===== src/rtl/seg_display_pkg.sv =====
// rtl/seg_display_pkg.sv - shared types and constants for the counter 7-segment display
//
// Purpose : conversion FSM state encoding, digit-index width/values,
//           datapath widths and the active-low segment patterns {g,f,e,d,c,b,a}.
// Ports   : none (package).
package seg_display_pkg;

  typedef enum logic [1:0] {
    ST_IDLE  = 2'd0,
    ST_SHIFT = 2'd1,
    ST_DONE  = 2'd2
  } conv_state_t;

  localparam int CNT_W     = 7;
  localparam int BCD_W     = 12;
  localparam int WORK_W    = BCD_W + CNT_W;  // {bcd_work, bin}
  localparam int SHIFTS    = CNT_W;

  localparam int DIG_IDX_W = 2;
  localparam logic [DIG_IDX_W-1:0] DIG_ONES     = 2'd0;
  localparam logic [DIG_IDX_W-1:0] DIG_TENS     = 2'd1;
  localparam logic [DIG_IDX_W-1:0] DIG_HUNDREDS = 2'd2;

  localparam logic [6:0] SEG_0     = 7'b1000000;
  localparam logic [6:0] SEG_1     = 7'b1111001;
  localparam logic [6:0] SEG_2     = 7'b0100100;
  localparam logic [6:0] SEG_3     = 7'b0110000;
  localparam logic [6:0] SEG_4     = 7'b0011001;
  localparam logic [6:0] SEG_5     = 7'b0010010;
  localparam logic [6:0] SEG_6     = 7'b0000010;
  localparam logic [6:0] SEG_7     = 7'b1111000;
  localparam logic [6:0] SEG_8     = 7'b0000000;
  localparam logic [6:0] SEG_9     = 7'b0010000;
  localparam logic [6:0] SEG_BLANK = 7'b1111111;

endpackage


===== src/rtl/bcd_to_seg.sv =====
// rtl/bcd_to_seg.sv - combinational BCD digit to active-low 7-segment decoder
//
// Purpose : maps one BCD nibble to its segment pattern; codes 10-15 go blank.
// Ports   : i_bcd [3:0]  BCD digit
//           o_seg [6:0]  segments {g,f,e,d,c,b,a}, active-low
module bcd_to_seg
  import seg_display_pkg::*;
(
  input  logic [3:0] i_bcd,
  output logic [6:0] o_seg
);

  always_comb begin
    o_seg = SEG_BLANK;
    case (i_bcd)
      4'd0:    o_seg = SEG_0;
      4'd1:    o_seg = SEG_1;
      4'd2:    o_seg = SEG_2;
      4'd3:    o_seg = SEG_3;
      4'd4:    o_seg = SEG_4;
      4'd5:    o_seg = SEG_5;
      4'd6:    o_seg = SEG_6;
      4'd7:    o_seg = SEG_7;
      4'd8:    o_seg = SEG_8;
      4'd9:    o_seg = SEG_9;
      default: o_seg = SEG_BLANK;
    endcase
  end

endmodule


===== src/rtl/cnt_seg_display.sv =====
// rtl/cnt_seg_display.sv - counter snapshot to BCD and 3-digit multiplexed 7-segment driver
//
// Purpose : samples a 7-bit count, converts it to three BCD digits with a
//           one-bit-per-cycle shift-add-3 engine (9-cycle loop), and scans the
//           latched digits onto a common-anode display.
// Config  : define LEADING_ZERO_BLANK_EN to blank leading-zero hundreds/tens.
// Params  : SCAN_DIV  clock cycles per digit slot (>= 1)
// Ports   : i_clk        system clock
//           i_rst        synchronous reset, active-high
//           i_cnt_in     [6:0]  binary count 0..127
//           o_bcd        [11:0] latched {hundreds, tens, ones}
//           o_bcd_valid  one-cycle pulse when o_bcd updates
//           o_an         [2:0]  digit enables, active-low one-hot, [0] = ones
//           o_seg        [6:0]  segments {g,f,e,d,c,b,a}, active-low
module cnt_seg_display
  import seg_display_pkg::*;
#(
  parameter int SCAN_DIV = 100000
) (
  input  logic             i_clk,
  input  logic             i_rst,
  input  logic [CNT_W-1:0] i_cnt_in,
  output logic [BCD_W-1:0] o_bcd,
  output logic             o_bcd_valid,
  output logic [2:0]       o_an,
  output logic [6:0]       o_seg
);

  localparam int SCAN_W = (SCAN_DIV > 1) ? $clog2(SCAN_DIV) : 1;
  localparam logic [SCAN_W-1:0] SCAN_LAST = SCAN_W'(SCAN_DIV - 1);

  // ---------------- conversion engine ----------------
  conv_state_t       r_state;
  conv_state_t       w_next_state;
  logic [WORK_W-1:0] r_work;
  logic [WORK_W-1:0] w_work_adj;
  logic [2:0]        r_bit_cnt;
  logic              w_load;
  logic              w_shift;
  logic              w_done;
  logic [BCD_W-1:0]  r_bcd;
  logic              r_bcd_valid;

  always_ff @(posedge i_clk) begin
    if (i_rst) r_state <= ST_IDLE;
    else       r_state <= w_next_state;
  end

  always_comb begin
    w_next_state = r_state;
    case (r_state)
      ST_IDLE:  w_next_state = ST_SHIFT;
      ST_SHIFT: if (r_bit_cnt == 3'(SHIFTS - 1)) w_next_state = ST_DONE;
      ST_DONE:  w_next_state = ST_IDLE;
      default:  w_next_state = ST_IDLE;
    endcase
  end

  always_comb begin
    w_load  = (r_state == ST_IDLE);
    w_shift = (r_state == ST_SHIFT);
    w_done  = (r_state == ST_DONE);
  end

  // Add-3 on every BCD nibble that is >= 5 before it is doubled by the shift.
  // The hundreds nibble never reaches 5 for a 7-bit input but is kept uniform.
  always_comb begin
    w_work_adj = r_work;
    for (int i = 0; i < 3; i++) begin
      if (r_work[CNT_W + 4*i +: 4] >= 4'd5)
        w_work_adj[CNT_W + 4*i +: 4] = r_work[CNT_W + 4*i +: 4] + 4'd3;
    end
  end

  always_ff @(posedge i_clk) begin
    if (i_rst) begin
      r_work      <= '0;
      r_bit_cnt   <= '0;
      r_bcd       <= '0;
      r_bcd_valid <= 1'b0;
    end else begin
      r_bcd_valid <= 1'b0;
      if (w_load) begin
        r_work    <= {{BCD_W{1'b0}}, i_cnt_in};
        r_bit_cnt <= '0;
      end
      if (w_shift) begin
        r_work    <= w_work_adj << 1;
        r_bit_cnt <= r_bit_cnt + 3'd1;
      end
      if (w_done) begin
        r_bcd       <= r_work[WORK_W-1:CNT_W];
        r_bcd_valid <= 1'b1;
      end
    end
  end

  assign o_bcd       = r_bcd;
  assign o_bcd_valid = r_bcd_valid;

  // ---------------- display scan ----------------
  logic [SCAN_W-1:0]    r_scan_cnt;
  logic                 w_tick;
  logic [DIG_IDX_W-1:0] r_dig_idx;
  logic [3:0]           w_digit;
  logic [2:0]           w_an_sel;
  logic [6:0]           w_seg_dec;
  logic [6:0]           w_seg_sel;
  logic [2:0]           r_an;
  logic [6:0]           r_seg;

  assign w_tick = (r_scan_cnt == SCAN_LAST);

  always_comb begin
    w_digit  = r_bcd[3:0];
    w_an_sel = 3'b110;
    case (r_dig_idx)
      DIG_TENS: begin
        w_digit  = r_bcd[7:4];
        w_an_sel = 3'b101;
      end
      DIG_HUNDREDS: begin
        w_digit  = r_bcd[11:8];
        w_an_sel = 3'b011;
      end
      default: ;
    endcase
  end

  bcd_to_seg u_bcd_to_seg (
    .i_bcd (w_digit),
    .o_seg (w_seg_dec)
  );

  always_comb begin
    w_seg_sel = w_seg_dec;
`ifdef LEADING_ZERO_BLANK_EN
    if (r_dig_idx == DIG_HUNDREDS && r_bcd[11:8] == 4'd0)
      w_seg_sel = SEG_BLANK;
    if (r_dig_idx == DIG_TENS && r_bcd[11:4] == 8'd0)
      w_seg_sel = SEG_BLANK;
`endif
  end

  // The tick displays the digit dig_idx currently points at, then advances it,
  // so the first slot after reset is the ones digit.
  always_ff @(posedge i_clk) begin
    if (i_rst) begin
      r_scan_cnt <= '0;
      r_dig_idx  <= DIG_ONES;
      r_an       <= 3'b111;
      r_seg      <= SEG_BLANK;
    end else begin
      r_scan_cnt <= w_tick ? '0 : r_scan_cnt + SCAN_W'(1);
      if (w_tick) begin
        r_an      <= w_an_sel;
        r_seg     <= w_seg_sel;
        r_dig_idx <= (r_dig_idx == DIG_HUNDREDS) ? DIG_ONES
                                                 : r_dig_idx + DIG_IDX_W'(1);
      end
    end
  end

  assign o_an  = r_an;
  assign o_seg = r_seg;

endmodule

===== config.mk =====
export PLATFORM = ihp-sg13g2
export DESIGN_NAME = cnt_seg_display
export DESIGN_NICKNAME = d
export VERILOG_FILES = /design/src/rtl/seg_display_pkg.sv /design/src/rtl/bcd_to_seg.sv /design/src/rtl/cnt_seg_display.sv
export SDC_FILE = /design/constraint.sdc
export NUM_CORES = 1
export LEC_CHECK = 0
export ABC_CLOCK_PERIOD_IN_PS = 1400
export BUFFER_PORTS_ARGS = -buffer_cell sg13g2_buf_1
export CAP_MARGIN = 30
export CORE_MARGIN = 20
export CORE_UTILIZATION = 35
export CTS_CLUSTER_DIAMETER = 150
export DETAILED_ROUTE_END_ITERATION = 6
export HOLD_SLACK_MARGIN = 0.1
export PLACE_DENSITY = 0.64
export SLEW_MARGIN = 30
export SYNTH_ARGS = -nofsm -noshare
export SYNTH_HDL_FRONTEND = slang
export SYNTH_SLANG_ARGS = --single-unit

===== constraint.sdc =====
create_clock -name i_clk -period 1.4 [get_ports i_clk]
set_input_delay 0.14 -clock i_clk [delete_from_list [all_inputs] [get_ports i_clk]]
set_output_delay 0.14 -clock i_clk [all_outputs]
set_load 0.01 [all_outputs]

Word-level counts from Yosys, hierarchy flattened
Memory sizes are Yosys's and may differ from the RTL's. A register that Yosys moved wholly into a read port is not among the register bits.
Index checks and enable logic that the tools add are counted.
{"block": "op_classes", "n_mul": 0, "add_sub_neg": 6, "n_div": 0, "n_shift": 0, "magnitude_cmp": 3, "n_reduce_logical": 4, "bitwise_logic": 0, "eq_ne": 7, "mux": 13}
{"operator": "19-bit 2-to-1 mux", "n": 2}
{"operator": "17-bit by 1-bit adder with 17-bit output (second input constant)", "n": 1}
{"operator": "17-bit equality test (second input constant)", "n": 1}
{"operator": "4-bit by 3-bit greater-or-equal comparator with 1-bit output (second input constant)", "n": 3}
{"operator": "3-bit 2-to-1 mux", "n": 3}
{"operator": "4-bit by 2-bit adder with 4-bit output (second input constant)", "n": 2}
{"operator": "4-bit 2-to-1 mux", "n": 2}
{"operator": "4-bit case mux with 2 select lines", "n": 1}
{"operator": "3-bit case mux with 2 select lines", "n": 1}
{"operator": "2-bit by 1-bit equality test with 1-bit output (second input constant)", "n": 2}
{"operator": "2-bit equality test (second input constant)", "n": 2}
{"operator": "2-bit 2-to-1 mux", "n": 2}
{"operator": "2-bit case mux with 2 select lines", "n": 1}
{"operator": "2-bit OR reduction", "n": 2}
{"operator": "3-bit by 1-bit adder with 3-bit output (second input constant)", "n": 1}
{"operator": "3-bit by 2-bit adder with 3-bit output (second input constant)", "n": 1}
{"operator": "3-bit equality test (second input constant)", "n": 1}
{"operator": "2-bit by 1-bit adder with 2-bit output (second input constant)", "n": 1}
{"operator": "2-bit zero test", "n": 1}
{"operator": "2-bit by 1-bit inequality test with 1-bit output (second input constant)", "n": 1}
{"operator": "2-bit nonzero test", "n": 1}
{"operator": "1-bit 2-to-1 mux", "n": 1}
{"block": "totals", "latch_bits": 0, "ff_bits": 59, "ramBits": 0, "mem_bits_ro": 112, "word_cells": 43, "output_inout_bits": 23, "mem_count": 1}
{"name": "(name not given)", "depth": 16, "word_bits": 7, "read_ports": 1, "rd_clocked_by_memory_dff": 1, "wr": 0, "line_no": "bcd_to_seg.sv:15", "source": "case (i_bcd)"}

Longest topological paths before layout
Gate-level depths: netlist of the first run.
{"block": "depth", "depth_word": 3, "ltp_mapped": 7, "mapped_depth_nobuf": 6}

Cells and area by module
From an unflattened synthesis of the first run, not the netlist that was laid out.
{"block": "hier_totals", "cells_unflattened": 411, "area_unflattened_um2": 6493.5}
{"mod": "cnt_seg_display", "area_per_inst_um2": 6270.3, "instances": 1, "cells_each": 388}
{"mod": "bcd_to_seg", "area_per_inst_um2": 223.2, "instances": 1, "cells_each": 23}

Worst setup path before layout of the first run
Ideal clock, no wire load.
{"block": "synth_path", "kind": "register -> register", "startpoint": "reg r_dig_idx[1]", "endpoint": "reg r_seg[3], in the netlist o_seg[3]", "n_path_buf": 1, "setup_slack_ns": 0.214, "stages_incl_launch_ff": 8, "t_arrival_ns": 1.069, "cell_sequence": "dfrbpq_1 buf_8 mux2_1 mux2_2 nand2b_1 a221oi_1 nand3b_1 a21o_1"}
{"block": "synth_between", "elab_chain_cells": 2}
{"element": "start, declared", "line_no": "cnt_seg_display.sv:104", "source": "logic [DIG_IDX_W-1:0] r_dig_idx;"}
{"element": "start signal, assigned", "line_no": "cnt_seg_display.sv:158", "source": "r_dig_idx <= (r_dig_idx == DIG_HUNDREDS) ? DIG_ONES"}
{"element": "2-bit equality test / 2-bit by 1-bit equality test with 1-bit output (equally long branches)", "line_no": "cnt_seg_display.sv:117", "source": "case (r_dig_idx)"}
{"element": "4-bit case mux with 2 select lines *", "line_no": "cnt_seg_display.sv:117"}
{"element": "end, declared", "line_no": "cnt_seg_display.sv:110", "source": "logic [6:0] r_seg;"}
Every way passes the cells marked *; elsewhere a longest branch is shown, timed or not.
A chain may end at the register's enable or synchronous reset.

Final worst setup path of the first run
{"block": "layout_path", "startpoint": "reg r_scan_cnt[0]", "endpoint": "reg r_scan_cnt[16]"}
{"block": "layout_between", "elab_chain_cells": 2}
{"element": "start, declared", "line_no": "cnt_seg_display.sv:102", "source": "logic [SCAN_W-1:0] r_scan_cnt;"}
{"element": "start signal, assigned", "line_no": "cnt_seg_display.sv:154", "source": "r_scan_cnt <= w_tick ? '0 : r_scan_cnt + SCAN_W'(1);"}
{"element": "branches (longest 2 deep; another with 17-bit by 1-bit adder with 17-bit output)"}
Parallel ways; which one is timed is not known.

==> results.md, run 1 <==
* Die area at approximately 29000 sq um
* Seq/Total Area, Yosys at 0.533
* Pins over their fanout limit at 1
* WL Metal2 at roughly 5600 microns
* 1st-pass router iterations at 4
* Critical Path Sink Type: register
* Global route overflow at 0
* Cell Int Power at roughly 3.5 mW
* Clock Skew at 4.67 ps
* Final Total Pwr at roughly 4.1 mW
* Area of the core at around 17000 sq um
* Die Span Y at 172 microns
* Failing checks: fanout limit
* Final Setup Violations at 0
* Final antenna-violating net count at 0
* Final Hold Fails at 0
* CTS tree: done
* Clock Tree Buf Depth at 2
* Leakage power at 625 nW
* Worst min path class: input port to register
* Via count at 2648
* CTS Sinks at 66
* Power per cell area at about 560 nW/um^2
* DRC Markers at 0
* Synth Cell Area at 6070 sq um
* Layout net count at 499
* First-pass GRT wire length at about 16000 microns
* Switch Pwr at 635 uW
* Final setup TNS at 0 ps
* Most used DFF post-synth: dfrbpq_1
* Worst Tran Pin Value at around 280 ps
* GRT Overall Usage at 0.0489
* Yosys reg bits at 66
* Synth unique cells at 32
* DRT iter0 DRCs at 90
* Top cell type's share of synthesized area at 0.533
* Largest cells by area after synthesis: dfrbpq_1 53%, nand2_1 7.7%, nor2_1 5.6%
* Combinational Power Share at 0.024
* Number of global-route vias before repair at ~2700
* Critical Path AT at about 1500 ps
* Metal3 wire length at between 4000 and 5000 microns
* RSZ-0062 raised after global routing: no
* Critical Path Fanout Max at 5
* Metal4 wire len at around 150 microns
* Slowest-stage cell, CP: nand4_1
* Syn avg cell area at about 17 sq um
* Final slew viol count at 0
* Max Cap Viol at 0
* Final core utilization at 0.436
* Final WL at between 9000 and 10000 microns
* DP Wirelength at between 7000 and 8000 microns
* Tapcells at 0
* Switching Fraction at 0.155
* Synth warn at 1
* Pre-CTS setup slack at 52.1 ps
* PortBufs at 31
* Share of post-route cells with drive strength above 1 at 0.0518
* Status: finished, violations left
* WS Path Type: register to register
* Sequential Power Share at 0.621
* Total CTS buffers at 17
* IO Count at 32
* Worst Path Buf+Inv at 0
* Synth top cells by count: 66 x dfrbpq_1, 64 x nand2_1, 47 x nor2_1, 33 x a21oi_1, 19 x o21ai_1
* Initial antenna violation count at 0
* Final period util at 0.945
* DR top layer: Metal4
* Final RePlAce weighted congestion at 0.485
* Worst-path clk slew at ~30 ps
* Final WS setup at approximately 77 ps
* Htree depth at 4
* Min Tclk post-route at approximately 1300 ps
* Slew margin rel. at 0.889
* F_max at 756 MHz
* Cell Chain, Critical Path: and4_2 > nand4_1 > nor3_2 > nand3_1 > xor2_1 > nor2_2
* Std cell rows at 34
* Routed length per instance at 19.7 microns
* Area leader, netlist: dfrbpq_1
* Antenna cells at 0
* Largest net degree at the start of global routing at 17
* Kind of cell adding the most delay to the critical path: simple AND/OR/NAND/NOR gates
* Peak supply drop at roughly 42000 uV
* Via density at between 5 and 6
* Insertion delay of the later-clocked pin in the worst-skew pair at approximately 330 ps
* Max stage delay on crit path at ~280 ps
* Width of the die at about 170 microns
* Clock Power Share at 0.354
* CP startpoint kind: register
* Cells after Synth at 364
* Starting Density at 0.359
* Req. time, crit path at between 1500 and 2000 ps
* P&R area growth vs syn at 21.3%
* CTS root buffer: buf_4
* Most common cell in the synthesized netlist: dfrbpq_1
-- repair_timing --
action	in CTS	in global routing
endpoints found under the setup margin	0	1
endpoints found under the hold margin	6	0
resized for setup	0	1
hold buffers	6	0
setup buffers	0	0
-- cell families after synthesis --
kind of cell	count (synthesis)	share of synthesized area
simple gates	166	0.226
mux	18	0.0541
xor+xnor	20	0.0478
flops	66	0.533
buf+inv	26	0.0323
compound gates	67	0.106
other cells	1	0.00120
-- tightest hold or removal path: stages --
cell     delay (ps)
buf_1            50
mux2_1          110
nand2_1          40
a21oi_1          60
-- path summary, 6_finish.rpt --
kind / from / endpoint / slack, ps / cells past startpoint
max: r_scan_cnt[0] / r_scan_cnt[16] / 80 / 6
min: i_cnt_in[6] / r_work[6] / 120 / 4
max reg2reg: r_scan_cnt[0] / r_scan_cnt[16] / 80 / 6
min reg2reg: r_work[6] / r_work[6] / 300 / 2
-- metal layers --
metal | up-vias | GRT usage
Metal1 | 1475 | -
Metal2 | 1135 | 0.126
Metal3 | 38 | 0.0749
Metal4 | 0 | 0.000313
Metal5 | - | 0
-- final cells by class --
| type | instances | area (sq um) |
|---|---|---|
| multi-input cells | 271 | 2630 |
| tie cells | 66 | 479 |
| fillers | 1031 | 9540 |
| inverters | 8 | 43.5 |
| clock inverters | 14 | 76.2 |
| repair buffers | 60 | 506 |
| clock buffers | 17 | 392 |
| flip-flops and latches | 66 | 3240 |
-- power groups by stage --
| stage | clock, mW | combinational, mW | sequential [mW] |
|---|---|---|---|
| 2_1_floorplan | 0 | 0.0659 | 2.57 |
| 3_3_place_gp | 0 | 0.0841 | 2.57 |
| 3_5_place_dp | 0 | 0.0869 | 2.57 |
| 4_1_cts | 1.49 | 0.0968 | 2.54 |
| 5_1_grt | 1.57 | 0.113 | 2.54 |
| 6_report | 1.45 | 0.0988 | 2.55 |
-- cells in the final DEF, fill, tap and decap left out, types with 17 or more instances in the layout --
cell type / n
a21oi_1: 33
buf_8: 17
nor2_1: 47
buf_1: 53
tiehi: 66
o21ai_1: 19
dfrbpq_1: 65
nand2_1: 64
mux2_1: 17
inv_1: 22
-- metrics by stage --
| step | area (sq um) | hold slack (ps) | std cells |
|---|---|---|---|
| after global placement | 6800 | 286 | 465 |
| after detailed placement | 6800 | 297 | 465 |
| after global routing | 7370 | 101 | 502 |
| final | 7370 | 118 | 502 |
| after floorplan | 6540 | 258 | 429 |
| after CTS | 7360 | 105 | 502 |
-- state kept, by name, summed over array words and instances (netlist names) --
register / cells
r_dig_idx: 2
r_scan_cnt: 17
o_bcd: 12
o_seg: 7
r_state: 2
o_an: 3
o_bcd_valid: 1
r_work: 19
r_bit_cnt: 3
Note: power is estimated with default switching activity, not from simulation.
==> inputs of run 2 (changes only) <==
--- a/config.mk
+++ b/config.mk
@@ -5,6 +5,7 @@
 export SDC_FILE = /design/constraint.sdc
 export NUM_CORES = 1
 export LEC_CHECK = 0
+export ABC_AREA = 1
 export ABC_CLOCK_PERIOD_IN_PS = 1400
 export BUFFER_PORTS_ARGS = -buffer_cell sg13g2_buf_1
 export CAP_MARGIN = 30
==> run 2 against run 1 <==
  * The flow still finishes with violations (fanout limit)
  * Critical path depth is 3 higher
  * Largest cell class unchanged
  * Sequential power is essentially flat
  * Via count shrank 1.9%
  * Routed wire length is 3.8% lower
  * Largest power group unchanged
  * Combinational power rose by 6%
  * Worst hold slack better by 170 ps
  * Design area fell by 4.2%
  * Area after synthesis shrank 7.5%
  * Die area shrank 5.8%
  * Clock-buffer cell count unchanged
  * Clock skew hardly changed
==> results.md, run 2 <==
* F_max at just under 800 MHz
* Worst Tran Pin Value at ~220 ps
* Via density at 5.09
* DP Area at ~6400 sq um
* Xor and xnor area share after synthesis at 0.00517
* 1st-pass router iterations at 4
* Req. time, crit path at between 1500 and 2000 ps
* Routed length per instance at ~19 microns
* Final setup TNS at 0 ps
* Area of the core at approximately 15000 sq um
* Via count at about 2600
* Most common cell in the synthesized netlist: dfrbpq_1
* Syn avg cell area at roughly 16 sq um
* DRT iter0 DRCs at 115
* Status: finished, violations left
* Worst min path class: register to register
* Initial antenna violation count at 0
* Width of the die at roughly 170 microns
* Cells after Synth at roughly 360
* PortBufs at 31
* Peak supply drop at 6730 uV
* Final period util at 0.921
* Die area at 27800 sq um
* Main combinational cell family by area after synthesis: simple AND/OR/NAND/NOR gates
* Total CTS buffers at 17
* Top cell type's share of synthesized area at 0.576
* Mux share of post-synthesis cell area at 0
* CTS tree: done
* Largest register FFs at 19
* P&R area growth vs syn at 25.6%
* Flop2flop setup slack at 110 ps
* Most used DFF post-synth: dfrbpq_1
* Die Span Y at 167 microns
* Synth top cells by count: 66 x dfrbpq_1, 56 x inv_1, 43 x nand2_1, 37 x nor2_1, 28 x a21oi_1
* Antenna cells at 0
* Power per cell area at between 500 and 600 nW/um^2
* Final Hold Fails at 0
* Commonest cells after routing, fill and taps aside: 70 x inv_1, 66 x tiehi, 65 x dfrbpq_1
* Share of post-route cells with drive strength above 1 at 0.0569
* Sequential cell area at 3240 sq um
* DP Wirelength at between 7000 and 8000 microns
* Seq/Total Area, Yosys at 0.576
* Final slew viol count at 0
* R2r startpoint: r_scan_cnt[2]
* Std cell rows at 32
* Worst-path clk slew at about 30 ps
* Worst setup path startpoint: r_scan_cnt[2]
* Final antenna-violating net count at 0
* Area leader, netlist: dfrbpq_1
* IO Count at 32
* End point of the critical path: r_scan_cnt[16]
* Worst r2r path cells at 9
* Starting Density at 0.368
* Synth Cell Area at between 5000 and 6000 sq um
* Critical Path AT at 1510 ps
* Pins over their fanout limit at 1
* Final core utilization at 0.462
* Biggest register: r_work
* Failing checks: fanout limit
* Tapcells at 0
* Leakage power at about 540 nW
* Clock Tree Buf Depth at 2
* Insertion delay of the later-clocked pin in the worst-skew pair at about 340 ps
* Slew margin rel. at 0.912
* Clock Skew at around 4.5 ps
* Min Tclk post-route at ~1300 ps
* Yosys reg bits at 66
* Number of global-route vias before repair at 2652
* CP startpoint kind: register
* Synth unique cells at 24
* Htree depth at 4
* Simple-gate share of the synthesized area at 0.222
* Final Setup Violations at 0
* RR Endpoint: r_scan_cnt[16]
* Critical Path Fanout Max at 4
* First-pass GRT wire length at about 16000 microns
* Final RePlAce weighted congestion at between 0.5 and 0.6
* DRC Markers at 0
* CTS root buffer: buf_4
* Final instance area at 7060 sq um
* CTS Sinks at 66
* Max Cap Viol at 0
* Critical Path Sink Type: register
* WS Path Type: register to register
* Commonest non-fill, non-tap cell in the layout: inv_1
* Multi-input logic area at ~2000 sq um
* Post-synthesis compound-gate area fraction at 0.127
* Final WL at about 9500 microns
* Largest net degree at the start of global routing at 17
* Layout net count at between 500 and 600
* GRT Overall Usage at 0.0491
* Largest cells by area after synthesis: dfrbpq_1 58%, nand2_1 5.6%, inv_1 5.4%
* Synth warn at 1
* Global route overflow at 0
* FILL cells at ~950
[run 2: cell types whose count changed after synthesis, sizes merged, moves of 10 or more]
cell   before  now
inv         8   56
mux2       18    0
nand2      65   45
nor2       49   37
nor3        9   19
[run 2: area by class of cell]
cell class,count,area share
Multi-Input combinational cell,223,0.284
Sequential cell,66,0.458
Timing Repair Buffer,68,0.0805
Clock inverter,14,0.0108
Tie cell,66,0.0679
Inverter,56,0.0432
Clock buffer,17,0.0555
[run 2: worst min-delay path by stage]
stage | from | end | slack (ps) | cells after the start
2_1_floorplan | i_cnt_in[0] | r_work[0] | 250 | 2
3_3_place_gp | r_scan_cnt[0] | r_scan_cnt[0] | 270 | 1
3_5_place_dp | r_scan_cnt[0] | r_scan_cnt[0] | 280 | 1
4_1_cts | r_scan_cnt[0] | r_scan_cnt[0] | 290 | 1
5_1_grt | o_seg[5] | o_seg[5] | 320 | 2
6_report | o_seg[1] | o_seg[1] | 290 | 2
[run 2: critical path, cell delays in order, from the launching register on]
cell      delay [ps]
dfrbpq_1         190
inv_1             50
nor3_2           100
nand4_1          160
nor3_2           110
nand4_1          160
nor3_2           190
nand2_2           90
nand2b_2          40
nor2b_2           90
[run 2: power breakdown]
| group | internal, mW | total (mW) | switching [mW] |
|---|---|---|---|
| sequential | 2.54 | 2.55 | 0.00876 |
| combinational | 0.0349 | 0.105 | 0.0703 |
| clock | 0.891 | 1.44 | 0.545 |
| total | 3.46 | 4.09 | 0.624 |
[run 2: repair_timing]
| item | in CTS | in global routing |
|---|---|---|
| gates resized for setup | 0 | 4 |
| hold buffers | 8 | 0 |
| setup buffers | 0 | 5 |
| endpoints found under the hold margin | 9 | 0 |
| setup endpoints to repair | 0 | 15 |
[run 2: cells by family (layout without fill, tap and decap cells)]
group | count (synthesis) | in the layout
other | 1 | 66
XOR/XNOR | 2 | 2
buffers and inverters | 67 | 155
AND/OR/NAND/NOR | 148 | 148
AO/OA/AOI/OAI | 73 | 73
flip-flops | 66 | 66
[run 2: per-layer routing]
metal | routed length [microns] | vias up | share of wire | GRT usage
Metal1 | - | 1459 | - | -
Metal2 | 5540 | 1112 | 0.58 | 0.129
Metal3 | 3890 | 26 | 0.41 | 0.0738
Metal4 | 79 | 0 | 0.0083 | 0
Metal5 | 0 | - | 0 | 0
[run 2: per-stage QoR]
stage                     setup WS [ps]  hold slack (ps)  std cells  power (mW)
final                               110              292        510        4.09
after global routing              -24.4              319        510        4.21
after CTS                          45.4              288        505        4.11
after detailed placement           54.4              278        466        2.66
after global placement              141              269        466        2.66
after floorplan                    47.2              250        422        2.63
==> inputs of run 3 (changes only) <==
--- a/config.mk
+++ b/config.mk
@@ -5,10 +5,10 @@
 export SDC_FILE = /design/constraint.sdc
 export NUM_CORES = 1
 export LEC_CHECK = 0
-export ABC_AREA = 1
 export ABC_CLOCK_PERIOD_IN_PS = 1400
 export BUFFER_PORTS_ARGS = -buffer_cell sg13g2_buf_1
 export CAP_MARGIN = 30
+export CORE_ASPECT_RATIO = 2
 export CORE_MARGIN = 20
 export CORE_UTILIZATION = 35
 export CTS_CLUSTER_DIAMETER = 150
==> run 3 against run 2 <==
  * Cell count is 0.59% lower
  * Power is 24% higher
  * Largest power group unchanged
  * Sequential share of layout area is 4.0 points lower
  * The flow still finishes with violations (fanout limit)
  * Worst hold slack worse by 160 ps
  * Non-clock buffer count is 3 lower
  * Combinational power is 6% lower
  * Design area is 9.6% higher
==> results.md, run 3 (same netlist as run 1, synthesis figures left out) <==
* Status: finished, violations left
* Failing checks: fanout limit
* Initial antenna violation count at 0
* Commonest non-fill, non-tap cell in the layout: tiehi
* Slowest-stage cell, CP: dfrbpq_2
* Cell Chain, Critical Path: buf_1 > mux2_1 > mux2_1 > nor2_2 > a221oi_1 > nand3b_1 > a21o_1
* Antenna cells at 0
* GRT Overall Usage at 0.0511
* CP startpoint kind: register
* Leakage power at between 600 and 700 nW
* Final RePlAce weighted congestion at approximately 0.50
* Area of the core at between 15000 and 20000 sq um
* Worst min path class: input port to register
* Worst Path Buf+Inv at 1
* Critical Path AT at 1490 ps
* Commonest cells after routing, fill and taps aside: 66 x tiehi, 65 x dfrbpq_1, 64 x nand2_1
* Die Span Y at 226 microns
* Final WL at approximately 11000 microns
* Largest net degree at the start of global routing at 17
* Layout net count at about 500
* Slew margin rel. at 0.887
* DRC Markers at 0
* Share of post-route cells with drive strength above 1 at 0.0592
* FILL cells at ~1000
* First-pass GRT wire length at roughly 17000 microns
* WL Metal2 at between 6000 and 7000 microns
* Biggest register: r_work
* Metal4 wire len at about 150 microns
* Sequential cell area at between 3000 and 4000 sq um
* Max stage delay on crit path at approximately 240 ps
* Min Tclk post-route at 1310 ps
* Worst-path clk slew at 30 ps
* Kind of cell adding the most delay to the critical path: multiplexers
* CTS tree: done
* Clock Skew at 8.05 ps
* Width of the die at about 130 microns
* 1st-pass router iterations at 4
* Routed length per instance at around 21 microns
* DP Wirelength at between 8000 and 9000 microns
* Std cell rows at 48
* Die area at 30100 sq um
* Worst Tran Pin Value at between 200 and 300 ps
* Final antenna-violating net count at 0
* CTS Sinks at 66
* Clock Tree Buf Depth at 2
* WS Path Type: register to register
* DRT iter0 DRCs at 95
* Final instance area at between 7000 and 8000 sq um
* Peak supply drop at between 9000 and 10000 uV
* CTS root buffer: buf_8
* Final slew viol count at 0
* IO Count at 32
* PortBufs at 31
* RSZ-0062 raised after global routing: no
* Pins over their fanout limit at 1
* Power per cell area at 656 nW/um^2
* CP most frequent cell: mux2_1
* Tapcells at 0
* Number of global-route vias before repair at around 2600
* Final setup TNS at 0 ps
* Largest register FFs at 19
* Multi-input logic area at 2630 sq um
* Critical Path Fanout Max at 8
* Total CTS buffers at 17
* P&R area growth vs syn at 27.4%
* Max Cap Viol at 0
* Critical Path Sink Type: register
* Starting Density at 0.361
* Final Setup Violations at 0
* Via density at 5.31
* Insertion delay of the later-clocked pin in the worst-skew pair at 300 ps
* DP Area at slightly below 7000 sq um
* Global route overflow at 0
* Req. time, crit path at 1580 ps
* Via count at around 2700
* Final period util at 0.935
* F_max at about 760 MHz
* Final Total Pwr at roughly 5.1 mW
* Metal3 wire length at between 3000 and 4000 microns
* Htree depth at 4
* Final Hold Fails at 0
==> run 3: worst register-to-register path, stage by stage (launching register included) <==
cell and delay (ps):
dfrbpq_2 240, buf_1 120, mux2_1 170, mux2_1 190
nor2_2 110, a221oi_1 120, nand3b_1 130, a21o_1 130
==> run 3: path summary, 6_finish.rpt <==
check,startpoint,end,slack [ps],cells after the start
worst max-delay path,r_dig_idx[1],o_seg[3],90,7
worst min-delay path,i_cnt_in[5],r_work[5],130,4
worst max register to register,r_dig_idx[1],o_seg[3],90,7
worst min register to register,r_work[6],r_work[6],300,2
==> run 3: routing by layer <==
metal | vias to the layer above | global-route usage | part of all wire
Metal1 | 1486 | - | -
Metal2 | 1178 | 0.151 | 0.63
Metal3 | 28 | 0.0644 | 0.36
Metal4 | 0 | 0 | 0.014
Metal5 | - | 0 | 0
==> run 3: cell type report <==
cell class              count  share of cell area
repair buffers             65              0.0671
multi-input cells         271               0.341
inverters                   8             0.00563
clock inverters            14             0.00985
flip-flops and latches     66               0.418
tie cells                  66              0.0619
clock buffers              17              0.0969
==> run 3: stage by stage <==
stage | setup slack [ps] | hold slack, ps | util | instances
final | 91.0 | 132 | 0.460 | 507
after global routing | 5.03 | 127 | 0.460 | 507
after CTS | 31.6 | 121 | 0.459 | 505
after detailed placement | 51.2 | 289 | 0.408 | 472
after global placement | 101 | 287 | 0.408 | 472
after floorplan | 214 | 258 | - | 429
==> run 3: power breakdown <==
| part | switching, mW | internal (mW) |
|---|---|---|
| Combinational | 0.0620 | 0.0362 |
| Clock | 0.693 | 1.74 |
| Sequential | 0.0125 | 2.54 |
| Total | 0.768 | 4.31 |
==> run 3: what timing repair did <==
action | 4_1_cts | 5_1_grt
setup buffers | 0 | 2
endpoints found under the hold margin | 4 | 0
resized for setup | 0 | 1
hold buffers | 2 | 0
setup endpoints to repair | 0 | 9
